**src/rtl/i2c_reg_sequencer.sv**
```systemverilog
// Register-access sequencer: turns one (dev, reg, rw, len) command into a series
// of byte slots for a downstream I2C byte master, paced by the master's busy edges.
module i2c_reg_sequencer #(
  parameter int TIMEOUT  = 200000,
  parameter int STOP_GAP = 1000
) (
  input  logic       clk,
  input  logic       rst,
  input  logic       wr_we,
  input  logic [2:0] wr_idx,
  input  logic [7:0] wr_data,
  input  logic       cmd_valid,
  output logic       cmd_ready,
  input  logic [6:0] cmd_dev,
  input  logic [7:0] cmd_reg,
  input  logic       cmd_rw,
  input  logic [2:0] cmd_len,
  output logic [7:0] rd_data,
  output logic       rd_valid,
  output logic       done,
  output logic [1:0] err,
  output logic       m_enable,
  output logic [6:0] m_addr,
  output logic       m_rw,
  output logic [7:0] m_data_wr,
  input  logic       m_busy,
  input  logic       m_ack_error,
  input  logic [7:0] m_data_rd
);

  localparam int TW = $clog2(TIMEOUT + 1);
  localparam int GW = $clog2(STOP_GAP + 1);

  typedef enum logic [1:0] {IDLE, START, XFER, DRAIN} state_t;

  state_t          state_q, state_d;
  logic [6:0]      dev_q, dev_d;
  logic [7:0]      reg_q, reg_d;
  logic            rw_q, rw_d;
  logic [2:0]      len_q, len_d;
  logic [7:0][7:0] buf_q, buf_d;
  logic [3:0]      slot_q, slot_d;
  logic [3:0]      fly_q, fly_d;
  logic            busy_q;
  logic            m_enable_q, m_enable_d;
  logic [6:0]      m_addr_q, m_addr_d;
  logic            m_rw_q, m_rw_d;
  logic [7:0]      m_data_wr_q, m_data_wr_d;
  logic [7:0]      rd_data_q, rd_data_d;
  logic            rd_valid_q, rd_valid_d;
  logic            done_q, done_d;
  logic [1:0]      err_q, err_d;
  logic [TW-1:0]   tmo_q, tmo_d;
  logic [GW-1:0]   gap_q, gap_d;

  logic       rise, fall;
  logic [3:0] last_slot;

  assign rise      = m_busy & ~busy_q;
  assign fall      = ~m_busy & busy_q;
  assign last_slot = {1'b0, len_q} + 4'd1;

  assign cmd_ready = (state_q == IDLE);
  assign m_enable  = m_enable_q;
  assign m_addr    = m_addr_q;
  assign m_rw      = m_rw_q;
  assign m_data_wr = m_data_wr_q;
  assign rd_data   = rd_data_q;
  assign rd_valid  = rd_valid_q;
  assign done      = done_q;
  assign err       = err_q;

  always_comb begin
    state_d     = state_q;
    dev_d       = dev_q;
    reg_d       = reg_q;
    rw_d        = rw_q;
    len_d       = len_q;
    buf_d       = buf_q;
    slot_d      = slot_q;
    fly_d       = fly_q;
    m_enable_d  = m_enable_q;
    m_addr_d    = m_addr_q;
    m_rw_d      = m_rw_q;
    m_data_wr_d = m_data_wr_q;
    rd_data_d   = rd_data_q;
    rd_valid_d  = 1'b0;
    done_d      = 1'b0;
    err_d       = err_q;
    tmo_d       = tmo_q;
    gap_d       = gap_q;
    case (state_q)
      IDLE: begin
        if (wr_we) buf_d[wr_idx] = wr_data;
        if (cmd_valid) begin
          dev_d   = cmd_dev;
          reg_d   = cmd_reg;
          rw_d    = cmd_rw;
          len_d   = cmd_len;
          err_d   = 2'b00;
          tmo_d   = '0;
          state_d = START;
        end
      end
      START: begin
        m_enable_d  = 1'b1;
        m_addr_d    = dev_q;
        m_rw_d      = 1'b0;
        m_data_wr_d = reg_q;
        slot_d      = 4'd0;
        fly_d       = 4'd0;
        tmo_d       = '0;
        state_d     = XFER;
      end
      XFER: begin
        if (rise) begin
          // Master has latched slot_q; present the following slot while it shifts.
          tmo_d = '0;
          fly_d = slot_q;
          if (slot_q == last_slot) begin
            m_enable_d = 1'b0;
            gap_d      = '0;
            state_d    = DRAIN;
          end else begin
            slot_d      = slot_q + 4'd1;
            m_rw_d      = rw_q;
            m_data_wr_d = rw_q ? 8'h00 : buf_q[slot_q[2:0]];
          end
        end else if (fall) begin
          tmo_d = '0;
          if (m_ack_error) begin
            m_enable_d = 1'b0;
            err_d      = 2'b01;
            gap_d      = '0;
            state_d    = DRAIN;
          end else if (rw_q && fly_q != 4'd0) begin
            rd_data_d  = m_data_rd;
            rd_valid_d = 1'b1;
          end
        end else if (tmo_q == TW'(TIMEOUT - 1)) begin
          m_enable_d = 1'b0;
          err_d      = 2'b10;
          gap_d      = '0;
          state_d    = DRAIN;
        end else begin
          tmo_d = tmo_q + TW'(1);
        end
      end
      DRAIN: begin
        // The last slot still completes here; a failed command ignores further edges.
        if (fall && err_q == 2'b00) begin
          if (m_ack_error) begin
            err_d = 2'b01;
          end else if (rw_q && fly_q != 4'd0) begin
            rd_data_d  = m_data_rd;
            rd_valid_d = 1'b1;
          end
        end
        if (m_busy) begin
          gap_d = '0;
        end else if (gap_q == GW'(STOP_GAP - 1)) begin
          gap_d   = '0;
          done_d  = 1'b1;
          state_d = IDLE;
        end else begin
          gap_d = gap_q + GW'(1);
        end
      end
      default: state_d = IDLE;
    endcase
  end

  always_ff @(posedge clk or posedge rst) begin
    if (rst) begin
      state_q     <= IDLE;
      dev_q       <= '0;
      reg_q       <= '0;
      rw_q        <= 1'b0;
      len_q       <= '0;
      slot_q      <= '0;
      fly_q       <= '0;
      busy_q      <= 1'b0;
      m_enable_q  <= 1'b0;
      m_addr_q    <= '0;
      m_rw_q      <= 1'b0;
      m_data_wr_q <= '0;
      rd_data_q   <= '0;
      rd_valid_q  <= 1'b0;
      done_q      <= 1'b0;
      err_q       <= 2'b00;
      tmo_q       <= '0;
      gap_q       <= '0;
    end else begin
      state_q     <= state_d;
      dev_q       <= dev_d;
      reg_q       <= reg_d;
      rw_q        <= rw_d;
      len_q       <= len_d;
      slot_q      <= slot_d;
      fly_q       <= fly_d;
      busy_q      <= m_busy;
      m_enable_q  <= m_enable_d;
      m_addr_q    <= m_addr_d;
      m_rw_q      <= m_rw_d;
      m_data_wr_q <= m_data_wr_d;
      rd_data_q   <= rd_data_d;
      rd_valid_q  <= rd_valid_d;
      done_q      <= done_d;
      err_q       <= err_d;
      tmo_q       <= tmo_d;
      gap_q       <= gap_d;
    end
  end

  // Write buffer is deliberately not reset.
  always_ff @(posedge clk) begin
    buf_q <= buf_d;
  end

endmodule

```
**config.mk**
```make
export PLATFORM = ihp-sg13g2
export DESIGN_NAME = i2c_reg_sequencer
export DESIGN_NICKNAME = d
export VERILOG_FILES = /design/src/rtl/i2c_reg_sequencer.sv
export SDC_FILE = /design/constraint.sdc
export NUM_CORES = 1
export LEC_CHECK = 0
export BUFFER_PORTS_ARGS = -buffer_cell sg13g2_buf_2
export CORE_UTILIZATION = 50
export CTS_BUF_LIST = sg13g2_buf_8
export CTS_CLUSTER_SIZE = 6
export DETAILED_ROUTE_END_ITERATION = 12
export PLACE_DENSITY = 0.71
export SETUP_SLACK_MARGIN = 0.02
export SLEW_MARGIN = 20
export SYNTH_ARGS = -nofsm -noshare
export SYNTH_HDL_FRONTEND = slang
export SYNTH_SLANG_ARGS = --single-unit
```
**constraint.sdc**
```tcl
create_clock -name clk -period 2.4 [get_ports clk]
set_input_delay 0.36 -clock clk [delete_from_list [all_inputs] [get_ports clk]]
set_output_delay 0.36 -clock clk [all_outputs]
set_load 0.02 [all_outputs]
```
==> run metrics, run 1 <==
Metal3 WL post-DR 10,220 um; Yosys warnings 1; DRC Markers 0; Hold Crit Class in -> reg; final hold vios 0; worst-margin pin slew 0.5762 ns; area share of xor/xnor cells in the synthesized design 0.01102; placeable core area 25,680 um2; Post-Syn Instances 625; pins over their fanout limit 1; number of synthesized register bits 151; routability congestion estimate 0.4743; global-route wire length before repair 36,060 um; Die Wd 197.3 um; clock latency on the worst-skew pair 0.30 ns; Port Buf Inserts 73; unrepaired setup endpoints after global routing no; Compound-Gate Fraction of Synth Area 0.06070; layout cell share with drive strength beyond 1 0.1597; clock-pin slew on the worst setup and hold paths 0.03 ns; total grt overflow 0; IO Pins 74; Starting Density 0.5130; wl on Metal2 11,990 um; overall routing resource usage 0.07938; Post-synth top cells dfrbpq_1 (151), mux2_1 (112), o21ai_1 (43); clock root buffer buf_8; Sink Count 151; status finished, violations left; register area share after synthesis 0.5615; H-tree level count 5; startpoint type of the worst setup path flip-flop; WL per Instance 28.03 um; # hold bufs at CTS 0; Inserted Diodes 0; Pwr Density 491.3 nW/um2; Post-Synthesis Mean Instance Area 21.08 um2; worst endpoint required time 2.58 ns; initial drt markers 271; Post-Syn Area 13,170 um2; detailed placer's ending HPWL 17,050 um; Cell variety after synth 35; Well-Tap Cells 0; die area 38,940 um2; final hold slack 0.1945 ns; deepest clock path buffer count 3; pre-CTS setup slack 0.6229 ns; Peak Freq 587.3 MHz; mux cell area share after synthesis 0.2005; largest family of logic cells by synthesized area multiplexers; count leader, synth dfrbpq_1; crit end category flip-flop; die span in y 197.3 um; Tcrit/Tclk final 0.7094; antenna-violating nets left 0; CTS tree built; Post-Route WL 22,650 um; First-pass DRT Iterations 4; Power, Total 7.535 mW; WL Metal4 426 um; worst setup path class reg -> reg; top_reg_cell synth dfrbpq_1; Placed Instances 750; final setup TNS 0 ns; failing checks fanout limit; Row Count 42; fin. max-slew vios 0; # nets final 845; MaxCap Viol Count 0; ranking of synthesized cells by area dfrbpq_1 (56%), mux2_1 (15%), mux4_1 (4.6%), o21ai_1 (3.0%), nand2_1 (2.0%); Critical Path AT 1.88 ns; vias 5,070; setup bufs post-CTS 0; area leader, netlist dfrbpq_1; Via density 6.275; initial antenna violation count 0; final setup violation count 0; Fin Clk Skew 0.005735 ns; vias in the first global route 5,407; post_cts resized 0; Area growth syn-to-layout 16.40%; largest net degree at the start of global routing 17; worst-path fanout max 8; CTS Buf Count 49; leakage 755.5 nW; Final min period 1.703 ns; Slew headroom 0.7702; Simple-Gate Fraction of Synth Area 0.1213; final worst slack 0.6974 ns; Non-Filler Instances 808; area share of the largest cell type after synthesis 0.5615; Peak supply drop 6005 uV
-- kinds of logic (layout without fill, tap and decap cells) --
kind of cell    Yosys count  in the layout
xor+xnor                 10             10
buf+inv                  76            196
other cells               1             64
mux                     128            128
flops                   151            151
compound gates           85             85
simple gates            174            174
-- where the power goes --
group / switching, mW / internal, mW
sequential: 0.157 / 3.86
combinational: 0.628 / 0.613
clock: 0.775 / 1.50
-- flip-flops by register name, indices dropped and copies added, names as in the netlist, 2 cells and up --
signal	cells
buf_q	64
dev_q	7
err	2
fly_q	4
gap_q	10
len_q	3
m_addr	7
m_data_wr	8
rd_data	8
reg_q	8
slot_q	4
state_q	2
tmo_q	18
-- through the flow --
stage / instance area (um2) / util
global placement: 14130 / 0.5502
floorplan: 13630 / -
finish: 15340 / 0.5971
CTS: 15340 / 0.5971
detailed placement: 14130 / 0.5502
global route: 15340 / 0.5971
-- worst max-delay path, stage by stage, from the launching register on --
cell and delay (ns):
dfrbpq_1 0.26, nand2b_1 0.25, nor3_2 0.30, nand4_1 0.32, and2_1 0.21, nand4_1 0.09, mux2_1 0.16
-- path summary, 6_finish.rpt --
path,cells after the start,slack (ns),endpoint,from
min in group asynchronous,2,0.46,len_q[2],rst
max in group asynchronous,4,1.41,fly_q[3],rst
min,1,0.19,busy_q,m_busy
max,6,0.70,tmo_q[3],state_q[1]
min reg2reg,2,0.29,m_enable,m_enable
max reg2reg,6,0.70,tmo_q[3],state_q[1]
-- metal layers --
layer,global-route usage,vias up,share of wire
Metal3,0.1267,78,0.45
Metal1,-,2616,-
Metal2,0.1984,2374,0.53
Metal5,0,-,0.00022
Metal4,0,2,0.019
-- cell usage in the layout (no fill, tap or decap), drive strengths merged --
cell type    n
a21oi       28
a221oi       1
a22oi       13
and2        22
and3         9
and4         8
buf        159
dfrbpq     151
inv         37
mux2       112
mux4        16
nand2       36
nand2b      11
nand3       20
nand3b       1
nand4        8
nor2        29
nor2b       14
nor3         6
nor4         4
o21ai       43
or2          4
or3          1
or4          1
tiehi       64
xnor2        7
xor2         3
-- layout make-up --
type                       instances  area (um2)
sequential                       151        7397
clock inverter                     9       48.99
inverter                          28       152.4
fill                            1238       10350
clock buffer                      49        1156
tie                               64       464.5
multi-input combinational        397        5186
timing repair buffer             110       930.8
Power figures use the tool's default switching activity.
==> run 2: changes to the inputs <==
--- a/config.mk
+++ b/config.mk
@@ -10,7 +10,7 @@
 export CTS_BUF_LIST = sg13g2_buf_8
 export CTS_CLUSTER_SIZE = 6
 export DETAILED_ROUTE_END_ITERATION = 12
-export PLACE_DENSITY = 0.71
+export PLACE_DENSITY = 0.74
 export SETUP_SLACK_MARGIN = 0.02
 export SLEW_MARGIN = 20
 export SYNTH_ARGS = -nofsm -noshare
==> constraint.sdc (replaced) <==
create_clock -name clk -period 1.4 [get_ports clk]
set_input_delay 0.21 -clock clk [delete_from_list [all_inputs] [get_ports clk]]
set_output_delay 0.21 -clock clk [all_outputs]
set_load 0.02 [all_outputs]
==> run 2 against run 1 <==
Net effect:
- register-to-register slack got worse by 0.61 ns
- final cell count rose by 5.6%
- highest routed layer unchanged
- wire length increased by 2.2%
- via count up 1.6%
- the flow still finishes with violations (fanout limit)
- design area rose by 2.9%
- largest power group unchanged
- global-route usage up 0.088 points
- critical endpoint is now gap_q[1]
- critical path depth increased by 2
==> run metrics, run 2 (synthesis results as in run 1) <==
commonest non-fill, non-tap cell in the layout dfrbpq_1 (unchanged); area of the multi-input gates 5196 um2 (was 5186 um2); Final Instance Area 15,780 um2 (was 15,340 um2); detailed placer's ending HPWL 17,390 um (was 17,050 um); Via density 6.039 (was 6.275); initial antenna violation count 0 (unchanged); Core Util, Final 0.6144 (was 0.5971); Post-Place Cell Area 14,490 um2 (was 14,130 um2); clock latency on the worst-skew pair 0.30 ns (about the same); final hold vios 0 (unchanged); H-tree level count 5 (unchanged); Inserted Diodes 0 (unchanged); hold path depth 1 (unchanged); Seq. cell area 7401 um2 (was 7397 um2); final setup TNS 0 ns (unchanged); Starting Density 0.5130 (unchanged); final worst slack 0.08896 ns (was 0.6974 ns); worst setup path class reg -> reg (unchanged); Pwr Density 826.4 nW/um2 (was 491.3 nW/um2); hold endpoint busy_q (unchanged); Slew headroom 0.8871 (was 0.7702); max FFs per register 64 (unchanged); Die Wd 197.3 um (unchanged); Crit Reg-Reg Startpoint len_q[1] (was state_q[1]); Placed Instances 789 (was 750); CTS Buf Count 49 (unchanged); largest net degree at the start of global routing 17 (unchanged); die span in y 197.3 um (unchanged); fin. max-slew vios 0 (unchanged); failing checks fanout limit (unchanged); MaxCap Viol Count 0 (unchanged); Final min period 1.311 ns (was 1.703 ns); First-pass DRT Iterations 5 (was 4); Non-Filler Instances 853 (was 808); layout filler cell count 1,256 (was 1,238); Post-Route WL 23,140 um (was 22,650 um); Sink Count 151 (unchanged); worst r2r path cells 8 (was 6); overall routing resource usage 0.08026 (was 0.07938); unrepaired setup endpoints after global routing no (unchanged); initial drt markers 275 (was 271); flop2flop setup slack 0.09 ns (was 0.70 ns); DRC Markers 0 (unchanged); IO Pins 74 (unchanged); clock-pin slew on the worst setup and hold paths 0.03 ns (about the same); Top reg by flops buf_q (unchanged); Tcrit/Tclk final 0.9365 (was 0.7094); global-route wire length before repair 36,670 um (was 36,060 um); clock root buffer buf_8 (unchanged); hold path startpoint m_busy (unchanged); Critical Path AT 1.48 ns (was 1.88 ns); # hold bufs at CTS 0 (unchanged); total grt overflow 0 (unchanged); Area growth syn-to-layout 19.76% (was 16.40%); Peak supply drop 8887 uV (was 6005 uV); worst endpoint required time 1.57 ns (was 2.58 ns); leakage 724.4 nW (was 755.5 nW); pins over their fanout limit 1 (unchanged); Well-Tap Cells 0 (unchanged); final setup violation count 0 (unchanged); vias 5,151 (was 5,070); vias in the first global route 5,565 (was 5,407); status finished, violations left (unchanged); biggest regs buf_q: 64 flops, tmo_q: 18 flops, gap_q: 10 flops (unchanged); die area 38,940 um2 (unchanged); reg-to-reg endpoint gap_q[1] (was tmo_q[3]); crit end category flip-flop (unchanged); routability congestion estimate 0.4793 (was 0.4743); startpoint type of the worst setup path flip-flop (unchanged); antenna-violating nets left 0 (unchanged); # nets final 890 (was 845); placeable core area 25,680 um2 (unchanged); commonest non-fill, non-tap cells in the layout dfrbpq_1 (149), mux2_1 (112), buf_2 (86) (was dfrbpq_1 (151), mux2_1 (112), buf_2 (73)); worst-margin pin slew 0.2830 ns (was 0.5762 ns); Port Buf Inserts 73 (unchanged); WL per Instance 27.13 um (was 28.03 um); layout cell share with drive strength beyond 1 0.1852 (was 0.1597); Fin Clk Skew 0.007438 ns (was 0.005735 ns); Peak Freq 762.8 MHz (was 587.3 MHz); Hold Crit Class in -> reg (unchanged); deepest clock path buffer count 3 (unchanged); Row Count 42 (unchanged); pre-CTS setup slack 0.05824 ns (was 0.6229 ns); CTS tree built (unchanged); worst-path fanout max 8 (unchanged)
-- run 2: cell count changes in the layout (fill, tap and decap cells not counted), sizes merged --
cell	change
buf	+45
-- run 2: worst max path at each step --
stage	from	to	slack [ns]	cells past startpoint
2_1_floorplan	tmo_q[2]	tmo_q[3]	0.09	10
3_3_place_gp	tmo_q[14]	tmo_q[3]	0.09	7
3_5_place_dp	slot_q[1]	m_data_wr[1]	0.06	7
4_1_cts	slot_q[1]	m_data_wr[1]	0.03	7
5_1_grt	state_q[1]	m_data_wr[4]	0.01	6
6_report	len_q[1]	gap_q[1]	0.09	8
-- run 2: what timing repair did --
action / 4_1_cts / 5_1_grt
setup buffers: 0 / 6
gates resized for setup: 0 / 12
setup endpoints to repair: 0 / 45
-- run 2: area by class of cell --
type                    instances  area share
inverters                      28    0.009775
multi-input cells             397      0.3293
repair buffers                155     0.08602
clock inverters                 9    0.003105
flip-flops and latches        151      0.4691
clock buffers                  49     0.07325
tie cells                      64     0.02944
-- run 2: metrics by stage --
step	power (mW)	hold slack [ns]
4_1_cts	13.04	0.03254
6_report	13.04	0.05321
5_1_grt	13.52	0.03204
2_1_floorplan	8.452	0.2422
3_3_place_gp	9.062	0.2831
3_5_place_dp	9.134	0.2971
-- run 2: report_power, final --
part	internal (mW)	switching, mW
sequential	6.61	0.262
combinational	1.14	1.12
clock	2.58	1.32
-- run 2: per-layer routing --
layer   vias to the layer above  wire length [um]  global-route usage
Metal2                     2322             12790              0.2065
Metal5                        -                34                   0
Metal1                     2716                 -                   -
Metal3                      107              9711              0.1227
Metal4                        6               603            0.001026
-- run 2: worst max-delay path: stages (launching register included) --
cell	delay, ns
dfrbpq_1	0.21
and2_2	0.13
and3_1	0.12
a221oi_1	0.11
buf_2	0.12
o21ai_1	0.10
and4_2	0.24
buf_8	0.10
a21oi_1	0.06
==> run 3: changes to the inputs <==
--- a/config.mk
+++ b/config.mk
@@ -10,8 +10,10 @@
 export CTS_BUF_LIST = sg13g2_buf_8
 export CTS_CLUSTER_SIZE = 6
 export DETAILED_ROUTE_END_ITERATION = 12
+export GPL_TIMING_DRIVEN = 0
 export PLACE_DENSITY = 0.74
-export SETUP_SLACK_MARGIN = 0.02
+export SETUP_SLACK_MARGIN = 0.1
+export SKIP_LAST_GASP = 1
 export SLEW_MARGIN = 20
 export SYNTH_ARGS = -nofsm -noshare
 export SYNTH_HDL_FRONTEND = slang
==> run 3 against run 2 <==
Net effect:
- the run still ends with fanout limit unresolved
- maximum frequency is 4.2% lower
- via count rose by 7.1%
- power up 3.8%
- first-iteration DRC count up 27%
- worst setup slack worse by 0.058 ns
- sequential power about the same
- critical path depth up 2
- die area unchanged
- critical endpoint is now m_data_wr[2]
- largest power group unchanged
- highest routed layer unchanged
==> run metrics, run 3 (synthesis results as in run 1) <==
Via density 6.214 (was 6.039); unrepaired setup endpoints after global routing yes (was no); Pwr Density 819.4 nW/um2 (was 826.4 nW/um2); clock-pin slew on the worst setup and hold paths 0.02 ns (was 0.03 ns); startpoint type of the worst setup path flip-flop (unchanged); Post-Route WL 25,620 um (was 23,140 um); final hold vios 0 (unchanged); Peak Freq 730.4 MHz (was 762.8 MHz); CTS Buf Count 49 (unchanged); sw frac 0.2151 (was 0.2076); Peak supply drop 9078 uV (was 8887 uV); commonest non-fill, non-tap cell in the layout dfrbpq_1 (unchanged); worst-margin pin slew 0.3050 ns (was 0.2830 ns); placeable core area 25,680 um2 (unchanged); clock root buffer buf_8 (unchanged); final setup TNS 0 ns (unchanged); critical path's slowest cell dfrbpq_2 (was and4_2); Placed Instances 785 (was 789); global-route wire length before repair 39,670 um (was 36,670 um); overall routing resource usage 0.08799 (was 0.08026); routability congestion estimate 0.4723 (was 0.4793); detailed placer's ending HPWL 18,150 um (was 17,390 um); Well-Tap Cells 0 (unchanged); Row Count 42 (unchanged); final worst slack 0.03089 ns (was 0.08896 ns); Starting Density 0.5130 (unchanged); worst path buffer plus inverter count 4 (was 2); commonest non-fill, non-tap cells in the layout dfrbpq_1 (144), mux2_1 (112), buf_2 (88) (was dfrbpq_1 (149), mux2_1 (112), buf_2 (86)); CTS tree built (unchanged); Int Power 10.62 mW (was 10.33 mW); Final min period 1.369 ns (was 1.311 ns); Non-Filler Instances 888 (was 853); First-pass DRT Iterations 4 (was 5); worst endpoint required time 1.58 ns (was 1.57 ns); Critical Path AT 1.55 ns (was 1.48 ns); switching pwr 2.910 mW (was 2.706 mW); pins over their fanout limit 1 (unchanged); Top reg by flops buf_q (unchanged); final setup violation count 0 (unchanged); Sink Count 151 (unchanged); crit end category flip-flop (unchanged); layout cell share with drive strength beyond 1 0.2354 (was 0.1852); max FFs per register 64 (unchanged); initial antenna violation count 0 (unchanged); Tcrit/Tclk final 0.9779 (was 0.9365); deepest clock path buffer count 3 (unchanged); H-tree level count 5 (unchanged); worst setup path class reg -> reg (unchanged); total grt overflow 0 (unchanged); Slowest Stage Delay on Critical Path 0.19 ns (was 0.24 ns); Die Wd 197.3 um (unchanged); MaxCap Viol Count 0 (unchanged); Power, Total 13.53 mW (was 13.04 mW); Area growth syn-to-layout 25.33% (was 19.76%); Fin Clk Skew 0.01071 ns (was 0.007438 ns); worst-path fanout max 8 (unchanged); clock latency on the worst-skew pair 0.31 ns (was 0.30 ns); Slew headroom 0.8784 (was 0.8871); vias 5,518 (was 5,151); IO Pins 74 (unchanged); die area 38,940 um2 (unchanged); antenna-violating nets left 0 (unchanged); # nets final 924 (was 890); vias in the first global route 5,674 (was 5,565); die span in y 197.3 um (unchanged); CP delay by family, top buffers and inverters (was simple AND/OR/NAND/NOR gates); largest net degree at the start of global routing 17 (unchanged); status finished, violations left (unchanged); Inserted Diodes 0 (unchanged); fin. max-slew vios 0 (unchanged); Cell Chain, Critical Path and2_2 -> and3_1 -> a221oi_1 -> buf_2 -> o21ai_1 -> buf_2 -> buf_8 -> nand2_2 -> buf_8 -> mux2_1 (was and2_2 -> and3_1 -> a221oi_1 -> buf_2 -> o21ai_1 -> and4_2 -> buf_8 -> a21oi_1); biggest regs buf_q: 64 flops, tmo_q: 18 flops, gap_q: 10 flops (unchanged); Hold Crit Class in -> reg (unchanged); clock share of power 0.290 (was 0.299); failing checks fanout limit (unchanged); pre-CTS setup slack -0.4337 ns (was 0.05824 ns); initial drt markers 350 (was 275); WL per Instance 28.85 um (was 27.13 um); Port Buf Inserts 65 (was 73); leakage 702.6 nW (was 724.4 nW); combinational power share 0.203 (was 0.174); DRC Markers 0 (unchanged); Flop pwr share 0.507 (was 0.527)
run 3: what timing repair did:
action | 4_1_cts | 5_1_grt
setup buffers | 32 | 11
endpoints found under the hold margin | 1 | 0
hold buffers | 1 | 0
pin swaps | 23 | 24
gates resized for setup | 71 | 25
setup endpoints to repair | 113 | 104
run 3: through the flow:
| step | utilization | hold WS [ns] | area (um2) |
|---|---|---|---|
| after global routing | 0.6429 | 0.06171 | 16510 |
| after floorplan | - | 0.2422 | 13640 |
| after CTS | 0.6345 | 0.07800 | 16300 |
| final | 0.6429 | 0.09770 | 16510 |
| after detailed placement | 0.5632 | 0.2978 | 14460 |
| after global placement | 0.5541 | 0.2810 | 14230 |
run 3: layout make-up:
type,instances,area [um2]
Sequential cell,151,7410
Clock buffer,49,1156
Tie cell,64,464.5
Clock inverter,10,54.43
Fill cell,1176,9170
Multi-Input combinational cell,397,5302
Timing Repair Buffer,141,1395
Inverter,28,165.1
Buffer,48,564.3
run 3: routing by layer:
metal   up-vias  global-route usage  part of all wire  wire length [um]
Metal3      166              0.1267              0.39              9999
Metal4        2           0.0004560             0.030               772
Metal5        -                   0           0.00094                24
Metal2     2554              0.2371              0.58             14820
Metal1     2796                   -                 -                 -
run 3: final timing paths:
path,slack (ns),from,endpoint,cells past startpoint
worst max-delay path,0.03,len_q[0],m_data_wr[2],10
worst min-delay path,0.1,cmd_dev[5],dev_q[5],2
worst max register to register,0.03,len_q[0],m_data_wr[2],10
worst min register to register,0.31,m_enable,m_enable,2
max in group asynchronous,0.31,rst,rw_q,6
min in group asynchronous,0.29,rst,gap_q[2],3
run 3: worst register-to-register path, stage delays in order (launching register included):
cell	delay, ns
dfrbpq_2	0.19
and2_2	0.14
and3_1	0.13
a221oi_1	0.07
buf_2	0.12
o21ai_1	0.09
buf_2	0.11
buf_8	0.08
nand2_2	0.06
buf_8	0.10
mux2_1	0.13
run 3: power groups by stage:
stage	clock network, mW	registers (mW)	logic [mW]
6_report	3.93	6.86	2.74
5_1_grt	4.16	6.90	2.95
4_1_cts	3.94	6.85	2.62
3_5_place_dp	0	6.90	2.27
3_3_place_gp	0	6.88	2.14
2_1_floorplan	0	6.96	1.50
